**config.mk**
```make
export PLATFORM = ihp-sg13g2
export DESIGN_NAME = scope_capture_ctrl_flat
export DESIGN_NICKNAME = d
export VERILOG_FILES = /design/src/rtl/scope_capture_ctrl_if.sv /design/src/rtl/scope_capture_ctrl.sv /design/src/flat_wrapper.sv
export SDC_FILE = /design/constraint.sdc
export NUM_CORES = 1
export LEC_CHECK = 0
export BUFFER_PORTS_ARGS = -buffer_cell sg13g2_buf_2
export CAP_MARGIN = 20
export CORE_MARGIN = 24
export CORE_UTILIZATION = 36
export DETAILED_ROUTE_END_ITERATION = 10
export GPL_TIMING_DRIVEN = 0
export SETUP_SLACK_MARGIN = 0.15
export SLEW_MARGIN = 25
export SYNTH_ARGS = -nofsm -noshare
export SYNTH_HDL_FRONTEND = slang
export SYNTH_SLANG_ARGS = --single-unit
export TNS_END_PERCENT = 50
```
**constraint.sdc**
```tcl
create_clock -name clk -period 2.1 [get_ports clk]
set_input_delay 0 -clock clk [delete_from_list [all_inputs] [get_ports clk]]
set_output_delay 0 -clock clk [all_outputs]
set_load 0.005 [all_outputs]
```
**src/rtl/scope_capture_ctrl_if.sv**
```systemverilog
// Sample-RAM write port driven by the scope capture controller.
interface scope_capture_ctrl_if #(
  parameter int NSIG = 1,
  parameter int AW   = 10
);
  logic            wr_en;
  logic [AW-1:0]   wr_addr;
  logic [NSIG-1:0] wr_data;

  modport master (output wr_en, output wr_addr, output wr_data);
  modport slave  (input  wr_en, input  wr_addr, input  wr_data);
endinterface

```
**src/rtl/scope_capture_ctrl.sv**
```systemverilog
// Scope capture sequencer: arm -> pre-trigger fill -> wait for trigger -> post-trigger fill -> done,
// writing decimated trigger-stage samples into a circular sample RAM.
module scope_capture_ctrl #(
  parameter int NSIG = 1,
  parameter int AW   = 10,
  parameter int DW   = 16
) (
  input  logic                 clk,
  input  logic                 reset,
  input  logic [NSIG-1:0]      sig,
  input  logic                 triggered,
  input  logic                 arm,
  input  logic                 abort,
  input  logic                 force_trig,
  input  logic [AW-1:0]        npre,
  input  logic [AW-1:0]        npost,
  input  logic [DW-1:0]        div,
  scope_capture_ctrl_if.master ram,
  output logic [AW-1:0]        trig_addr,
  output logic                 busy,
  output logic                 done,
  output logic [2:0]           state
);

  typedef enum logic [2:0] {
    IDLE = 3'd0,
    PRE  = 3'd1,
    WAIT = 3'd2,
    POST = 3'd3,
    DONE = 3'd4
  } state_t;

  state_t          state_q, state_d;

  logic [DW-1:0]   div_q, div_d;
  logic [DW-1:0]   presc_q, presc_d;
  logic [AW-1:0]   npre_q, npre_d;
  logic [AW-1:0]   npost_q, npost_d;
  logic [AW-1:0]   ptr_q, ptr_d;
  logic [AW-1:0]   cnt_q, cnt_d;
  logic [AW-1:0]   cnt_inc;
  logic [AW-1:0]   trig_addr_q, trig_addr_d;

  logic            wr_en_q, wr_en_d;
  logic [AW-1:0]   wr_addr_q, wr_addr_d;
  logic [NSIG-1:0] wr_data_q, wr_data_d;

  logic            active;
  logic            stb;
  logic            trig;

  assign active  = (state_q == PRE) || (state_q == WAIT) || (state_q == POST);
  assign stb     = active && (presc_q == '0);
  assign trig    = triggered | force_trig;
  assign cnt_inc = cnt_q + 1'b1;

  always_ff @(posedge clk or posedge reset) begin
    if (reset) begin
      state_q <= IDLE;
    end else begin
      state_q <= state_d;
    end
  end

  always_comb begin
    state_d     = state_q;
    div_d       = div_q;
    npre_d      = npre_q;
    npost_d     = npost_q;
    ptr_d       = ptr_q;
    cnt_d       = cnt_q;
    trig_addr_d = trig_addr_q;
    wr_en_d     = 1'b0;
    wr_addr_d   = wr_addr_q;
    wr_data_d   = wr_data_q;
    presc_d     = presc_q;

    if (active) begin
      presc_d = (presc_q == div_q) ? '0 : presc_q + 1'b1;
    end

    // Abort outranks everything, including an arm or a strobe write in the same cycle.
    if (abort) begin
      state_d = IDLE;
    end else begin
      case (state_q)
        IDLE, DONE: begin
          if (arm) begin
            state_d     = (npre == '0) ? WAIT : PRE;
            ptr_d       = '0;
            cnt_d       = '0;
            presc_d     = '0;
            npre_d      = npre;
            npost_d     = npost;
            div_d       = div;
            trig_addr_d = '0;
          end
        end

        PRE, WAIT, POST: begin
          if (stb) begin
            wr_en_d   = 1'b1;
            wr_data_d = sig;
            wr_addr_d = ptr_q;
            ptr_d     = ptr_q + 1'b1;

            if (state_q == PRE) begin
              cnt_d = cnt_inc;
              if (cnt_inc == npre_q) begin
                state_d = WAIT;
                cnt_d   = '0;
              end
            end else if (state_q == WAIT) begin
              if (trig) begin
                trig_addr_d = ptr_q;
                cnt_d       = '0;
                state_d     = (npost_q == '0) ? DONE : POST;
              end
            end else begin
              cnt_d = cnt_inc;
              if (cnt_inc == npost_q) begin
                state_d = DONE;
              end
            end
          end
        end

        default: state_d = IDLE;
      endcase
    end
  end

  always_ff @(posedge clk or posedge reset) begin
    if (reset) begin
      div_q       <= '0;
      presc_q     <= '0;
      npre_q      <= '0;
      npost_q     <= '0;
      ptr_q       <= '0;
      cnt_q       <= '0;
      trig_addr_q <= '0;
      wr_en_q     <= 1'b0;
      wr_addr_q   <= '0;
      wr_data_q   <= '0;
    end else begin
      div_q       <= div_d;
      presc_q     <= presc_d;
      npre_q      <= npre_d;
      npost_q     <= npost_d;
      ptr_q       <= ptr_d;
      cnt_q       <= cnt_d;
      trig_addr_q <= trig_addr_d;
      wr_en_q     <= wr_en_d;
      wr_addr_q   <= wr_addr_d;
      wr_data_q   <= wr_data_d;
    end
  end

  assign ram.wr_en   = wr_en_q;
  assign ram.wr_addr = wr_addr_q;
  assign ram.wr_data = wr_data_q;
  assign trig_addr   = trig_addr_q;
  assign busy        = active;
  assign done        = (state_q == DONE);
  assign state       = state_q;

endmodule

```
**src/flat_wrapper.sv**
```systemverilog
// flat-port wrapper written by rule: the top's interface ports become plain ports
module scope_capture_ctrl_flat 
#(
  parameter int NSIG = 1,
  parameter int AW   = 10,
  parameter int DW   = 16
)
  (clk, reset, sig, triggered, arm, abort, force_trig, npre, npost, div, trig_addr, busy, done, state, ram_wr_en, ram_wr_addr, ram_wr_data);
  scope_capture_ctrl_if #(.NSIG(NSIG), .AW(AW)) ram_i ();
  input  logic clk;
  input  logic reset;
  input  logic [NSIG-1:0] sig;
  input  logic triggered;
  input  logic arm;
  input  logic abort;
  input  logic force_trig;
  input  logic [AW-1:0] npre;
  input  logic [AW-1:0] npost;
  input  logic [DW-1:0] div;
  output logic [AW-1:0] trig_addr;
  output logic busy;
  output logic done;
  output logic [2:0] state;
  output wire logic [$bits(ram_i.wr_en)-1:0] ram_wr_en;
  output wire logic [$bits(ram_i.wr_addr)-1:0] ram_wr_addr;
  output wire logic [$bits(ram_i.wr_data)-1:0] ram_wr_data;
  assign ram_wr_en = ram_i.wr_en;
  assign ram_wr_addr = ram_i.wr_addr;
  assign ram_wr_data = ram_i.wr_data;
  scope_capture_ctrl #(.NSIG(NSIG), .AW(AW), .DW(DW)) u_core (.clk(clk), .reset(reset), .sig(sig), .triggered(triggered), .arm(arm), .abort(abort), .force_trig(force_trig), .npre(npre), .npost(npost), .div(div), .ram(ram_i), .trig_addr(trig_addr), .busy(busy), .done(done), .state(state));
endmodule
```
### Word level (Yosys, flattened, before mapping)

Cells that the tools add are included.

| cells by class | value |
|---|---|
| $add $sub $neg | 3 |
| equal/unequal tests | 18 |
| multiplexer cells | 33 |
| bitwise logic cells | 2 |
| reductions and logical operators | 16 |

Operators by type and width:

| cell | count |
|---|---|
| two-way mux 10 bit | 11 |
| two-way mux 16 bit | 5 |
| one-hot mux 10 bit (2 select lines) | 3 |
| two-way mux 3 bit | 9 |
| adder 10 x 1 -> 10 bit (second input constant) | 2 |
| == test 10 bit | 2 |
| logical NOT 10 bit | 2 |
| adder 16 x 1 -> 16 bit (second input constant) | 1 |
| == test 16 bit | 1 |
| logical NOT 16 bit | 1 |
| AND reduction 5 bit | 2 |
| AND reduction 7 bit | 1 |
| == test 3 x 2 -> 1 bit (second input constant) | 2 |
| inequality test 2 x 1 -> 1 bit (second input constant) | 3 |
| one-hot mux 3 bit (2 select lines) | 1 |
| AND reduction 3 bit | 2 |
| inequality test 5 x 2 -> 1 bit (second input constant) | 1 |
| inequality test 5 x 3 -> 1 bit (second input constant) | 1 |
| inequality test 2 bit (second input constant) | 2 |
| inequality test 4 x 2 -> 1 bit (second input constant) | 1 |
| inequality test 4 bit (second input constant) | 1 |
| AND reduction 4 bit | 1 |
| == test 3 x 1 -> 1 bit (second input constant) | 1 |
| == test 3 bit (second input constant) | 1 |
| other kinds (12) | 15 |

| storage, ports and cells | value |
|---|---|
| bits in registers | 97 |
| input port bits | 43 |
| output and inout port bits | 27 |
| logic and storage cells | 83 |

### Logic depth before layout (Yosys ltp)

Gate-level depths: netlist (run 1).

| depth | value |
|---|---|
| word-level depth | 8 |
| mapped depth | 12 |

### Worst setup path after synthesis (run 1)

Ideal clock, no wire load.

| path | value |
|---|---|
| path type | reg2reg |
| start | reg u_core.presc_q[0] |
| end | reg u_core.ptr_q[9] |
| library setup time | 0.120 ns |
| arrival | 1.386 ns |
| data required time | 1.980 ns |
| setup slack | 0.594 ns |
| cell stages (with the launch flop) | 12 |
| period minus slack after synthesis | 1.506 ns |
| cell sequence | dfrbpq_1 > buf_4 > nor4_2 > nand4_1 > nor2b_2 > and4_1 > buf_2 > and4_1 > buf_2 > nand4_1 > xor2_1 > nor2_2 |

| on the way | value |
|---|---|
| word-level cells in the longest chain between the ends | 4 |

Ends and longest elaborated chain:

| item | line | text |
|---|---|---|
| from (decl) | scope_capture_ctrl.sv:36 | `logic [DW-1:0] presc_q, presc_d;` |
| from (signal assigned) | scope_capture_ctrl.sv:147 | `presc_q <= presc_d;` |
| logical NOT 16 bit | scope_capture_ctrl.sv:53 | `assign stb = active && (presc_q == '0);` |
| logical AND 1 bit | scope_capture_ctrl.sv:53 |  |
| inequality test 2 x 1 -> 1 bit (no source line) | - |  |
| AND reduction 4 bit (no source line) | - |  |
| to (signal assigned) | scope_capture_ctrl.sv:150 | `ptr_q <= ptr_d;` |
| to (decl) | scope_capture_ctrl.sv:39 | `logic [AW-1:0] ptr_q, ptr_d;` |

No other way between the ends.
A chain may end at the register's enable or synchronous reset.

### Worst setup path in the final report (run 1)

| path | value |
|---|---|
| start | reg u_core.cnt_q[3] |
| end | reg u_core.cnt_q[5] |

| on the way | value |
|---|---|
| word-level cells in the longest chain between the ends | 6 |
| elaborated cells on any way between the ends | 7 |

Ends and longest elaborated chain:

| item | line | text |
|---|---|---|
| from (decl) | scope_capture_ctrl.sv:40 | `logic [AW-1:0] cnt_q, cnt_d;` |
| from (signal assigned) | scope_capture_ctrl.sv:151 | `cnt_q <= cnt_d;` |
| adder 10 x 1 -> 10 bit * | scope_capture_ctrl.sv:55 | `assign cnt_inc = cnt_q + 1'b1;` |
| == test 10 bit | scope_capture_ctrl.sv:109 | `if (cnt_inc == npre_q) begin` |
| two-way mux 10 bit | scope_capture_ctrl.sv:109 |  |
| two-way mux 10 bit * | scope_capture_ctrl.sv:107 | `if (state_q == PRE) begin` |
| two-way mux 10 bit * | scope_capture_ctrl.sv:101 | `if (stb) begin` |
| one-hot mux 10 bit (2 select lines) * | scope_capture_ctrl.sv:86 | `case (state_q)` |

Mark *: on every way between the ends. The rest lies on a longest branch, timed or not. The select of a mux whose other input is x is not followed.

==> flow_summary.json, run 1 <==
{
  "hold_start": "force_trig",
  "initialDrtViolationCount": 314,
  "slew_violations": 0,
  "ir_worst_vdd_uv": 8470,
  "placed_cells": 620,
  "drt_first_pass_iters": 4,
  "holdWs_ps": 181,
  "ys_seq_area_share_pct": 50.3,
  "ys_ff_latch": 97,
  "critical_path_required_ps": 2280,
  "first_global_vias": 4523,
  "ys_types": 34,
  "synth_top_area_share_pct": 50.3,
  "io_pins": 70,
  "layout_commonest_cell": "dfrbpq_1",
  "finalCriticalPeriod_ps": 1870,
  "postRouteWirelength_mm": 19.7,
  "end_kind": "register",
  "avgSynthCellArea_sq_um": 18.5,
  "vias_per_cell": 6.27,
  "die_w_um": 210,
  "postRouteAntennaNets": 0,
  "grt_max_degree": 17,
  "grt_pass1_wl_mm": 31.0,
  "hp-class": "input pin to register",
  "cp_max_fo": 8,
  "synth_cells": 511,
  "area_delta_synth_final_pct": 26.7,
  "clock-root-buffer": "buf_8",
  "worstPathArrival_ps": 2050,
  "powerDensity_nw_per_um2": 544,
  "die_h_um": 210,
  "hold_viol_final": 0,
  "max_slew_margin_pct": 88.0,
  "violations": "max-fanout violations",
  "leakagePower_nw": 944,
  "diodes": 0,
  "grt_use_total_pct": 6.03,
  "setup_violations": 0,
  "syn_area_sq_um": 9440,
  "instances_no_fill": 697,
  "tap_cells": 0,
  "worstSetupPathType": "register to register",
  "drcViolationCount": 0,
  "finalSetupTns_ps": 0,
  "nets": 727,
  "cts_buffers": 17,
  "clock-sinks": 97,
  "layout_common_cells": "96 x dfrbpq_1, 82 x buf_2, 56 x buf_1",
  "initial_core_util_pct": 36.8,
  "cts_tree": "done",
  "ys.flop_type": "dfrbpq_1",
  "reg2reg_from": "u_core.cnt_q[3]",
  "tightest_slew_ps": 301,
  "synth_top_cell_by_area": "dfrbpq_1",
  "synth_fp_nets": 554,
  "yosysWarnings": 1,
  "cts_max_level": 4,
  "cap_violations": 0,
  "rsz0062_at_grt": "false",
  "startpoint_type": "register",
  "synth_area_leaders": "dfrbpq_1 50%, mux2_1 10%, xor2_1 5.1%",
  "clkLatencyLatePin_ps": 300,
  "antenna_found_initial": 0,
  "layout-drive-gt1-share_pct": 18.1,
  "gr-total-overflow": 0,
  "dieArea_sq_um": 44100,
  "place_congestion": 0.504,
  "dr_total_vias": 4372,
  "fmaxAchievable_mhz": 535,
  "finish.utilization_pct": 46.6,
  "period_share_pct": 89.0,
  "skew_ps": 9.78,
  "dpl.hpwl_mm": 15.1,
  "clockBufferDepth": 2,
  "startpoint": "u_core.cnt_q[3]",
  "status": "complete, but fails checks",
  "portBuffers": 69,
  "drv_fanout": 1,
  "wl_per_cell_um": 28.2,
  "rows": 42,
  "core_area_sq_um": 25700,
  "path_clk_slew_ps": 30
}
## synthesized netlist by cell type, types with 7 or more instances
master / number
nor2_1: 37
nor4_1: 10
xor2_1: 33
nand4_1: 15
a21o_1: 13
mux2_1: 52
nand2_1: 27
inv_1: 22
dfrbpq_1: 97
nor3_1: 11
and2_1: 11
nand3_1: 26
nand2b_1: 7
xnor2_1: 23
buf_1: 23
o21ai_1: 28
a21oi_1: 16
## metal layers
metal	share of wire [%]	vias up	GRT usage, %	wire length (um)
Metal1	-	2217	-	-
Metal3	41	124	9.01	8140
Metal4	3.3	0	0.118	640
Metal2	55	2031	15.7	10900
Metal5	0	-	0	0
## layout make-up
type	count	area [sq um]
Buffer	39	425
Clock inverter	15	81.6
Multi-Input combinational cell	353	4170
Sequential cell	97	4750
Fill cell	1472	13700
Timing Repair Buffer	154	1660
Inverter	22	120
Clock buffer	17	749
## cells by family (layout without fill, tap and decap cells)
family / Yosys count / after routing / synth area share [%]
flip-flops: 97 / 97 / 50.3
buffers and inverters: 61 / 247 / 5.73
AO/OA/AOI/OAI: 65 / 65 / 7.09
AND/OR/NAND/NOR: 179 / 179 / 17.9
XOR/XNOR: 56 / 56 / 8.61
multiplexers: 53 / 53 / 10.4
## per-stage QoR
step           power [mW]  setup slack, ps  area (sq um)
6_report             6.51              231         12000
3_3_place_gp         4.64             -436         10100
4_1_cts              6.51              152         11900
2_1_floorplan        4.30              221          9440
5_1_grt              6.80              149         12000
3_5_place_dp         4.71             -101         10400
## path summary, 6_finish.rpt
check	endpoint	slack, ps	cells after the start
max reg2reg	u_core.cnt_q[5]	230	14
max	u_core.cnt_q[5]	230	14
min	u_core.cnt_q[9]	180	6
min in group asynchronous	u_core.state[0]	230	4
max in group asynchronous	u_core.npre_q[1]	1250	6
min reg2reg	u_core.trig_addr[3]	300	2
## critical path: stages (launching register included)
cell	delay [ps]
dfrbpq_2	200
buf_4	100
buf_4	100
nand4_1	120
buf_2	100
buf_4	100
and2_1	90
or3_1	130
a221oi_1	210
nand4_1	170
nand4_1	110
buf_8	90
buf_8	80
a21oi_1	40
a21o_1	110
## report_power, final
group          switching (mW)  internal (mW)
sequential              0.283           3.14
clock                   0.575           1.16
combinational           0.600          0.755
total                    1.46           5.05
## repair_timing
action                                  CTS  global route
setup buffers                             2             4
endpoints found under the hold margin    40             0
cloned                                    0             0
endpoints found under the setup margin   20            27
resized for setup                        11            12
hold buffers                             39             0
pin swaps                                 4             8
## sequential cells by signal, summed over array words and instances (netlist names)
name,count
u_core.cnt_q,10
u_core.div_q,16
u_core.npost_q,10
u_core.npre_q,10
u_core.presc_q,16
u_core.ptr_q,10
u_core.ram.wr_addr,10
u_core.ram.wr_data,1
u_core.ram.wr_en,1
u_core.state,3
u_core.trig_addr,10
Note: power is estimated with default switching activity, not from simulation.
==> run 2, diff against run 1 <==
--- a/config.mk
+++ b/config.mk
@@ -5,7 +5,7 @@
 export SDC_FILE = /design/constraint.sdc
 export NUM_CORES = 1
 export LEC_CHECK = 0
-export BUFFER_PORTS_ARGS = -buffer_cell sg13g2_buf_2
+export BUFFER_PORTS_ARGS = -buffer_cell sg13g2_buf_4
 export CAP_MARGIN = 20
 export CORE_MARGIN = 24
 export CORE_UTILIZATION = 36
==> run 2 against run 1 <==
The run still ends with max-fanout violations unresolved. Hold slack improved by 20 ps. Worst setup slack improved by 38 ps. Die area did not move. Count of clock-buffer cells in the layout did not move. Register-to-register slack improved by 40 ps. Critical path type unchanged.
==> flow_summary.json, run 2 (synthesized netlist as in run 1, its figures left out) <==
{
  "io_pins": 70,
  "hold_viol_final": 0,
  "first_global_vias": 4521,
  "core_area_sq_um": 25700,
  "slowest_stage": "a221oi_1",
  "power.total_mw": 6.55,
  "clock-sinks": 97,
  "rsz0062_at_grt": "true",
  "dpl.hpwl_mm": 14.9,
  "fmaxAchievable_mhz": 546,
  "postRouteAntennaNets": 0,
  "placed_cells": 618,
  "portBuffers": 69,
  "slowest_delay_ps": 200,
  "nets": 723,
  "instances_no_fill": 693,
  "metal2Wirelength_mm": 10.8,
  "layout_common_cells": "96 x dfrbpq_1, 78 x buf_4, 55 x buf_1",
  "rows": 42,
  "initialDrtViolationCount": 251,
  "placed_area_sq_um": 10700,
  "layout-drive-gt1-share_pct": 17.6,
  "holdWs_ps": 201,
  "die_h_um": 210,
  "grt_use_total_pct": 5.96,
  "clkLatencyLatePin_ps": 300,
  "wl_per_cell_um": 28.2,
  "gr-total-overflow": 0,
  "cts_max_level": 4,
  "path_clk_slew_ps": 30,
  "setup_violations": 0,
  "die_w_um": 210,
  "finalCriticalPeriod_ps": 1830,
  "path_cells": "buf_4 > buf_4 > nand4_1 > buf_2 > buf_4 > and2_1 > or3_1 > a221oi_1 > nand4_1 > nand4_1 > buf_8 > buf_8 > a21oi_1 > a21o_1",
  "powerDensity_nw_per_um2": 533,
  "final_area_sq_um": 12300,
  "dr_total_vias": 4309,
  "hp-class": "input pin to register",
  "layout_commonest_cell": "dfrbpq_1",
  "clockBufferDepth": 2,
  "place_congestion": 0.503,
  "cap_violations": 0,
  "grt_pass1_wl_mm": 30.6,
  "tap_cells": 0,
  "clock-root-buffer": "buf_8",
  "largest_registers": "u_core.div_q x16, u_core.presc_q x16",
  "tightest_slew_ps": 311,
  "diodes": 0,
  "cp_max_fo": 8,
  "initial_core_util_pct": 36.8,
  "end_kind": "register",
  "drcViolationCount": 0,
  "grt_max_degree": 17,
  "dieArea_sq_um": 44100,
  "startpoint_type": "register",
  "ir_worst_vdd_uv": 4620,
  "drv_fanout": 1,
  "cts_tree": "done",
  "leakagePower_nw": 934,
  "worstSetupPathType": "register to register",
  "drt_first_pass_iters": 4,
  "area_delta_synth_final_pct": 30.2,
  "postRouteWirelength_mm": 19.6,
  "slew_violations": 0,
  "period_share_pct": 87.2,
  "worstPathArrival_ps": 2020,
  "status": "complete, but fails checks",
  "cts_buffers": 17,
  "vias_per_cell": 6.22,
  "wl_metal4_um": 690,
  "antenna_found_initial": 0,
  "critical_path_required_ps": 2280,
  "wl_metal3_mm": 8.04,
  "skew_ps": 5.03,
  "max_slew_margin_pct": 87.6,
  "finish.utilization_pct": 47.9,
  "violations": "max-fanout violations"
}
-- run 2: changes by cell type in the layout (fill, tap and decap cells not counted), sizes merged --
cell	delta
buf	-4
-- run 2: metrics by stage --
stage,TNS (ps),setup WS [ps]
final,0,269
after global routing,0,135
after CTS,0,151
after detailed placement,-720,-119
after global placement,-40160,-445
after floorplan,0,221
-- run 2: repair_timing --
action                     4_1_cts  5_1_grt
gates resized for setup          9       12
hold endpoints to repair        40        0
setup buffers                    0        4
hold buffers                    39        0
setup endpoints to repair       19       30
pin swaps                        4        8
-- run 2: power by group --
part           switching (mW)  total [mW]  internal (mW)
registers               0.285        3.42           3.14
logic                   0.593        1.39          0.794
clock network           0.580        1.74           1.16
-- run 2: worst max-delay path, delay by kind of cell, from the launching register on --
| kind | cells | cell delay [ps] |
|---|---|---|
| buffers and inverters | 6 | 590 |
| and+or+nand+nor | 5 | 580 |
| DFF | 1 | 190 |
| AOI/OAI and AO/OA | 3 | 350 |
-- run 2: path summary, 6_finish.rpt --
kind                       slack (ps)             endpoint                start  cells after the start
setup / recovery                  270      u_core.cnt_q[6]      u_core.cnt_q[1]                     14
hold / removal                    200      u_core.cnt_q[9]           force_trig                      6
min in group asynchronous         220   u_core.presc_q[13]                reset                      4
hold reg to reg                   300  u_core.trig_addr[8]  u_core.trig_addr[8]                      2
setup reg to reg                  270      u_core.cnt_q[6]      u_core.cnt_q[1]                     14
max in group asynchronous        1450    u_core.npost_q[3]                reset                      5
-- run 2: cell type report --
cell class	instances	area, sq um
Fill cell	1439	13400
Sequential cell	97	4750
Multi-Input combinational cell	353	4170
Timing Repair Buffer	150	2000
Clock buffer	17	749
Buffer	39	423
Inverter	22	120
Clock inverter	15	81.6
-- run 2: per-layer routing --
metal,track usage [%],up-vias,share of wire [%]
Metal1,-,2195,-
Metal5,0,-,0.21
Metal4,0.0886,5,3.5
Metal2,15.7,1979,55
Metal3,8.80,130,41
==> run 3, diff against run 2 <==
--- a/config.mk
+++ b/config.mk
@@ -5,6 +5,7 @@
 export SDC_FILE = /design/constraint.sdc
 export NUM_CORES = 1
 export LEC_CHECK = 0
+export ABC_AREA = 1
 export BUFFER_PORTS_ARGS = -buffer_cell sg13g2_buf_4
 export CAP_MARGIN = 20
 export CORE_MARGIN = 24
==> run 3 against run 2 <==
The flow still finishes with violations (max-fanout violations). Clock skew grew 10 ps. Final area shrank 5.7%. Global-route usage grew 0.090 points. Routed wire length shrank 8.0%. Count of clock-buffer cells in the layout is the same. Critical path type unchanged. Largest cell class unchanged. Largest power group unchanged. Highest routed layer is now Metal4.
==> flow_summary.json, run 3 <==
{
  "die_h_um": 203,
  "synth_area_leaders": "dfrbpq_1 55%, mux2_1 7.3%, nand2_1 5.4%",
  "max_slew_margin_pct": 89.9,
  "slew_violations": 0,
  "ys.flop_type": "dfrbpq_1",
  "drv_fanout": 1,
  "die_w_um": 203,
  "critical_path_required_ps": 2290,
  "grt_use_total_pct": 6.05,
  "tap_cells": 0,
  "area_delta_synth_final_pct": 33.7,
  "cts_tree": "done",
  "skew_ps": 15.5,
  "leakagePower_nw": 825,
  "pre_cts_slack_ps": 65.1,
  "netlist_top_cells_count": "97 x dfrbpq_1, 65 x nand2_1, 55 x inv_1",
  "setup_violations": 0,
  "antenna_found_initial": 0,
  "hp-class": "input pin to async pin",
  "initial_core_util_pct": 37.0,
  "finalCriticalPeriod_ps": 1790,
  "layout-drive-gt1-share_pct": 18.2,
  "layout_commonest_cell": "dfrbpq_1",
  "synth_top_cell_by_area": "dfrbpq_1",
  "first_global_vias": 4306,
  "nets": 727,
  "postRouteWirelength_mm": 18.0,
  "period_share_pct": 85.4,
  "setup_slack_ps": 306,
  "worstPathArrival_ps": 1980,
  "drcViolationCount": 0,
  "synth_fp_nets": 552,
  "clock-root-buffer": "buf_8",
  "path_clk_slew_ps": 30,
  "cap_violations": 0,
  "avgSynthCellArea_sq_um": 17.1,
  "dpl.hpwl_mm": 13.8,
  "ys_ff_latch": 97,
  "cp_max_fo": 8,
  "reg2reg_from": "u_core.cnt_q[0]",
  "tightest_slew_ps": 254,
  "initialDrtViolationCount": 222,
  "drt_first_pass_iters": 4,
  "clkLatencyLatePin_ps": 310,
  "post-synth-top-count-cell": "dfrbpq_1",
  "fmaxAchievable_mhz": 557,
  "fillers": 1332,
  "finalSetupTns_ps": 0,
  "status": "complete, but fails checks",
  "portBuffers": 69,
  "dieArea_sq_um": 41300,
  "startpoint_type": "register",
  "core_area_sq_um": 23400,
  "placed_area_sq_um": 9890,
  "hold_viol_final": 0,
  "startpoint": "u_core.cnt_q[0]",
  "final_area_sq_um": 11600,
  "largest_registers": "u_core.div_q x16, u_core.presc_q x16",
  "vias_per_cell": 5.71,
  "grt_pass1_wl_mm": 28.7,
  "ys_types": 25,
  "dr_total_vias": 3979,
  "cts_max_level": 4,
  "yosysWarnings": 1,
  "power.total_mw": 6.78,
  "place_congestion": 0.509,
  "ir_worst_vdd_uv": 6260,
  "postRouteAntennaNets": 0,
  "rsz0062_at_grt": "false",
  "worstSetupPathType": "register to register",
  "grt_max_degree": 17,
  "syn_area_sq_um": 8680,
  "ys_seq_area_share_pct": 54.7,
  "clock-sinks": 97,
  "violations": "max-fanout violations",
  "synth_top_area_share_pct": 54.7,
  "gr-total-overflow": 0,
  "powerDensity_nw_per_um2": 585,
  "end_kind": "register",
  "clockBufferDepth": 2,
  "io_pins": 70,
  "cts_buffers": 17,
  "rows": 40,
  "wl_per_cell_um": 25.8,
  "layout_common_cells": "95 x dfrbpq_1, 69 x inv_1, 69 x buf_4",
  "diodes": 0,
  "synth_cells": 509
}
==> run 3: layout make-up <==
type	instances	area [sq um]	share of cell area [%]
Sequential cell	97	4760	41.0
Multi-Input combinational cell	341	3540	30.5
Timing Repair Buffer	156	2030	17.5
Clock buffer	17	749	6.46
Inverter	55	301	2.60
Buffer	16	151	1.30
Clock inverter	15	81.6	0.704
==> run 3: worst paths after layout <==
check / end / slack, ps / depth (start not counted)
hold reg to reg: u_core.trig_addr[1] / 300 / 2
min in group clk: u_core.cnt_q[0] / 140 / 5
max in group asynchronous: u_core.ptr_q[3] / 1340 / 6
setup / recovery: u_core.state[1] / 310 / 17
setup reg to reg: u_core.state[1] / 310 / 17
hold / removal: u_core.presc_q[13] / 110 / 3
==> run 3: metal layers <==
metal | part of all wire [%] | wire length [um] | up-vias | track usage, %
Metal3 | 43 | 7760 | 72 | 9.44
Metal1 | - | - | 2121 | -
Metal2 | 55 | 9830 | 1786 | 15.4
Metal5 | 0 | 0 | - | 0
Metal4 | 2.3 | 409 | 0 | 0
==> run 3: cells by family after synthesis <==
group                     share of synthesized area [%]
DFF                                                54.7
AOI/OAI and AO/OA                                  3.91
buffers and inverters                              5.16
and+or+nand+nor                                    23.9
xor gates and xnor gates                           5.02
muxes                                              7.32
==> run 3: repair_timing <==
item / CTS / global route
hold buffers: 39 / 0
hold endpoints to repair: 39 / 0
pin swaps: 2 / 10
setup endpoints to repair: 11 / 20
setup buffers: 4 / 15
resized for setup: 3 / 17
gates cloned: 0 / 0
==> run 3: report_power, final <==
| group | internal, mW | switching [mW] |
|---|---|---|
| combinational | 0.831 | 0.664 |
| clock | 1.16 | 0.573 |
| sequential | 3.27 | 0.284 |
| total | 5.26 | 1.52 |
==> run 3: critical path, cell delays in order, from the launching register on <==
cell      delay (ps)
dfrbpq_1         190
buf_8             80
buf_16            70
nand2_2           50
nor3_2           130
nand4_1          190
buf_1            120
nand2_1           80
xor2_1           130
nand2_1           70
nor2_1            70
nand3_1          120
nand2_1           60
nand3_1          110
nand2_2           70
nand2_2           60
nand2_1           40
nand2_1           40
==> run 3: metrics by stage <==
stage | cells | hold slack, ps | utilization, %
after floorplan | 509 | 99.4 | -
after global placement | 578 | 169 | 41.3
after detailed placement | 607 | 171 | 42.2
after CTS | 682 | 111 | 48.6
after global routing | 697 | 120 | 49.5
final | 697 | 106 | 49.5
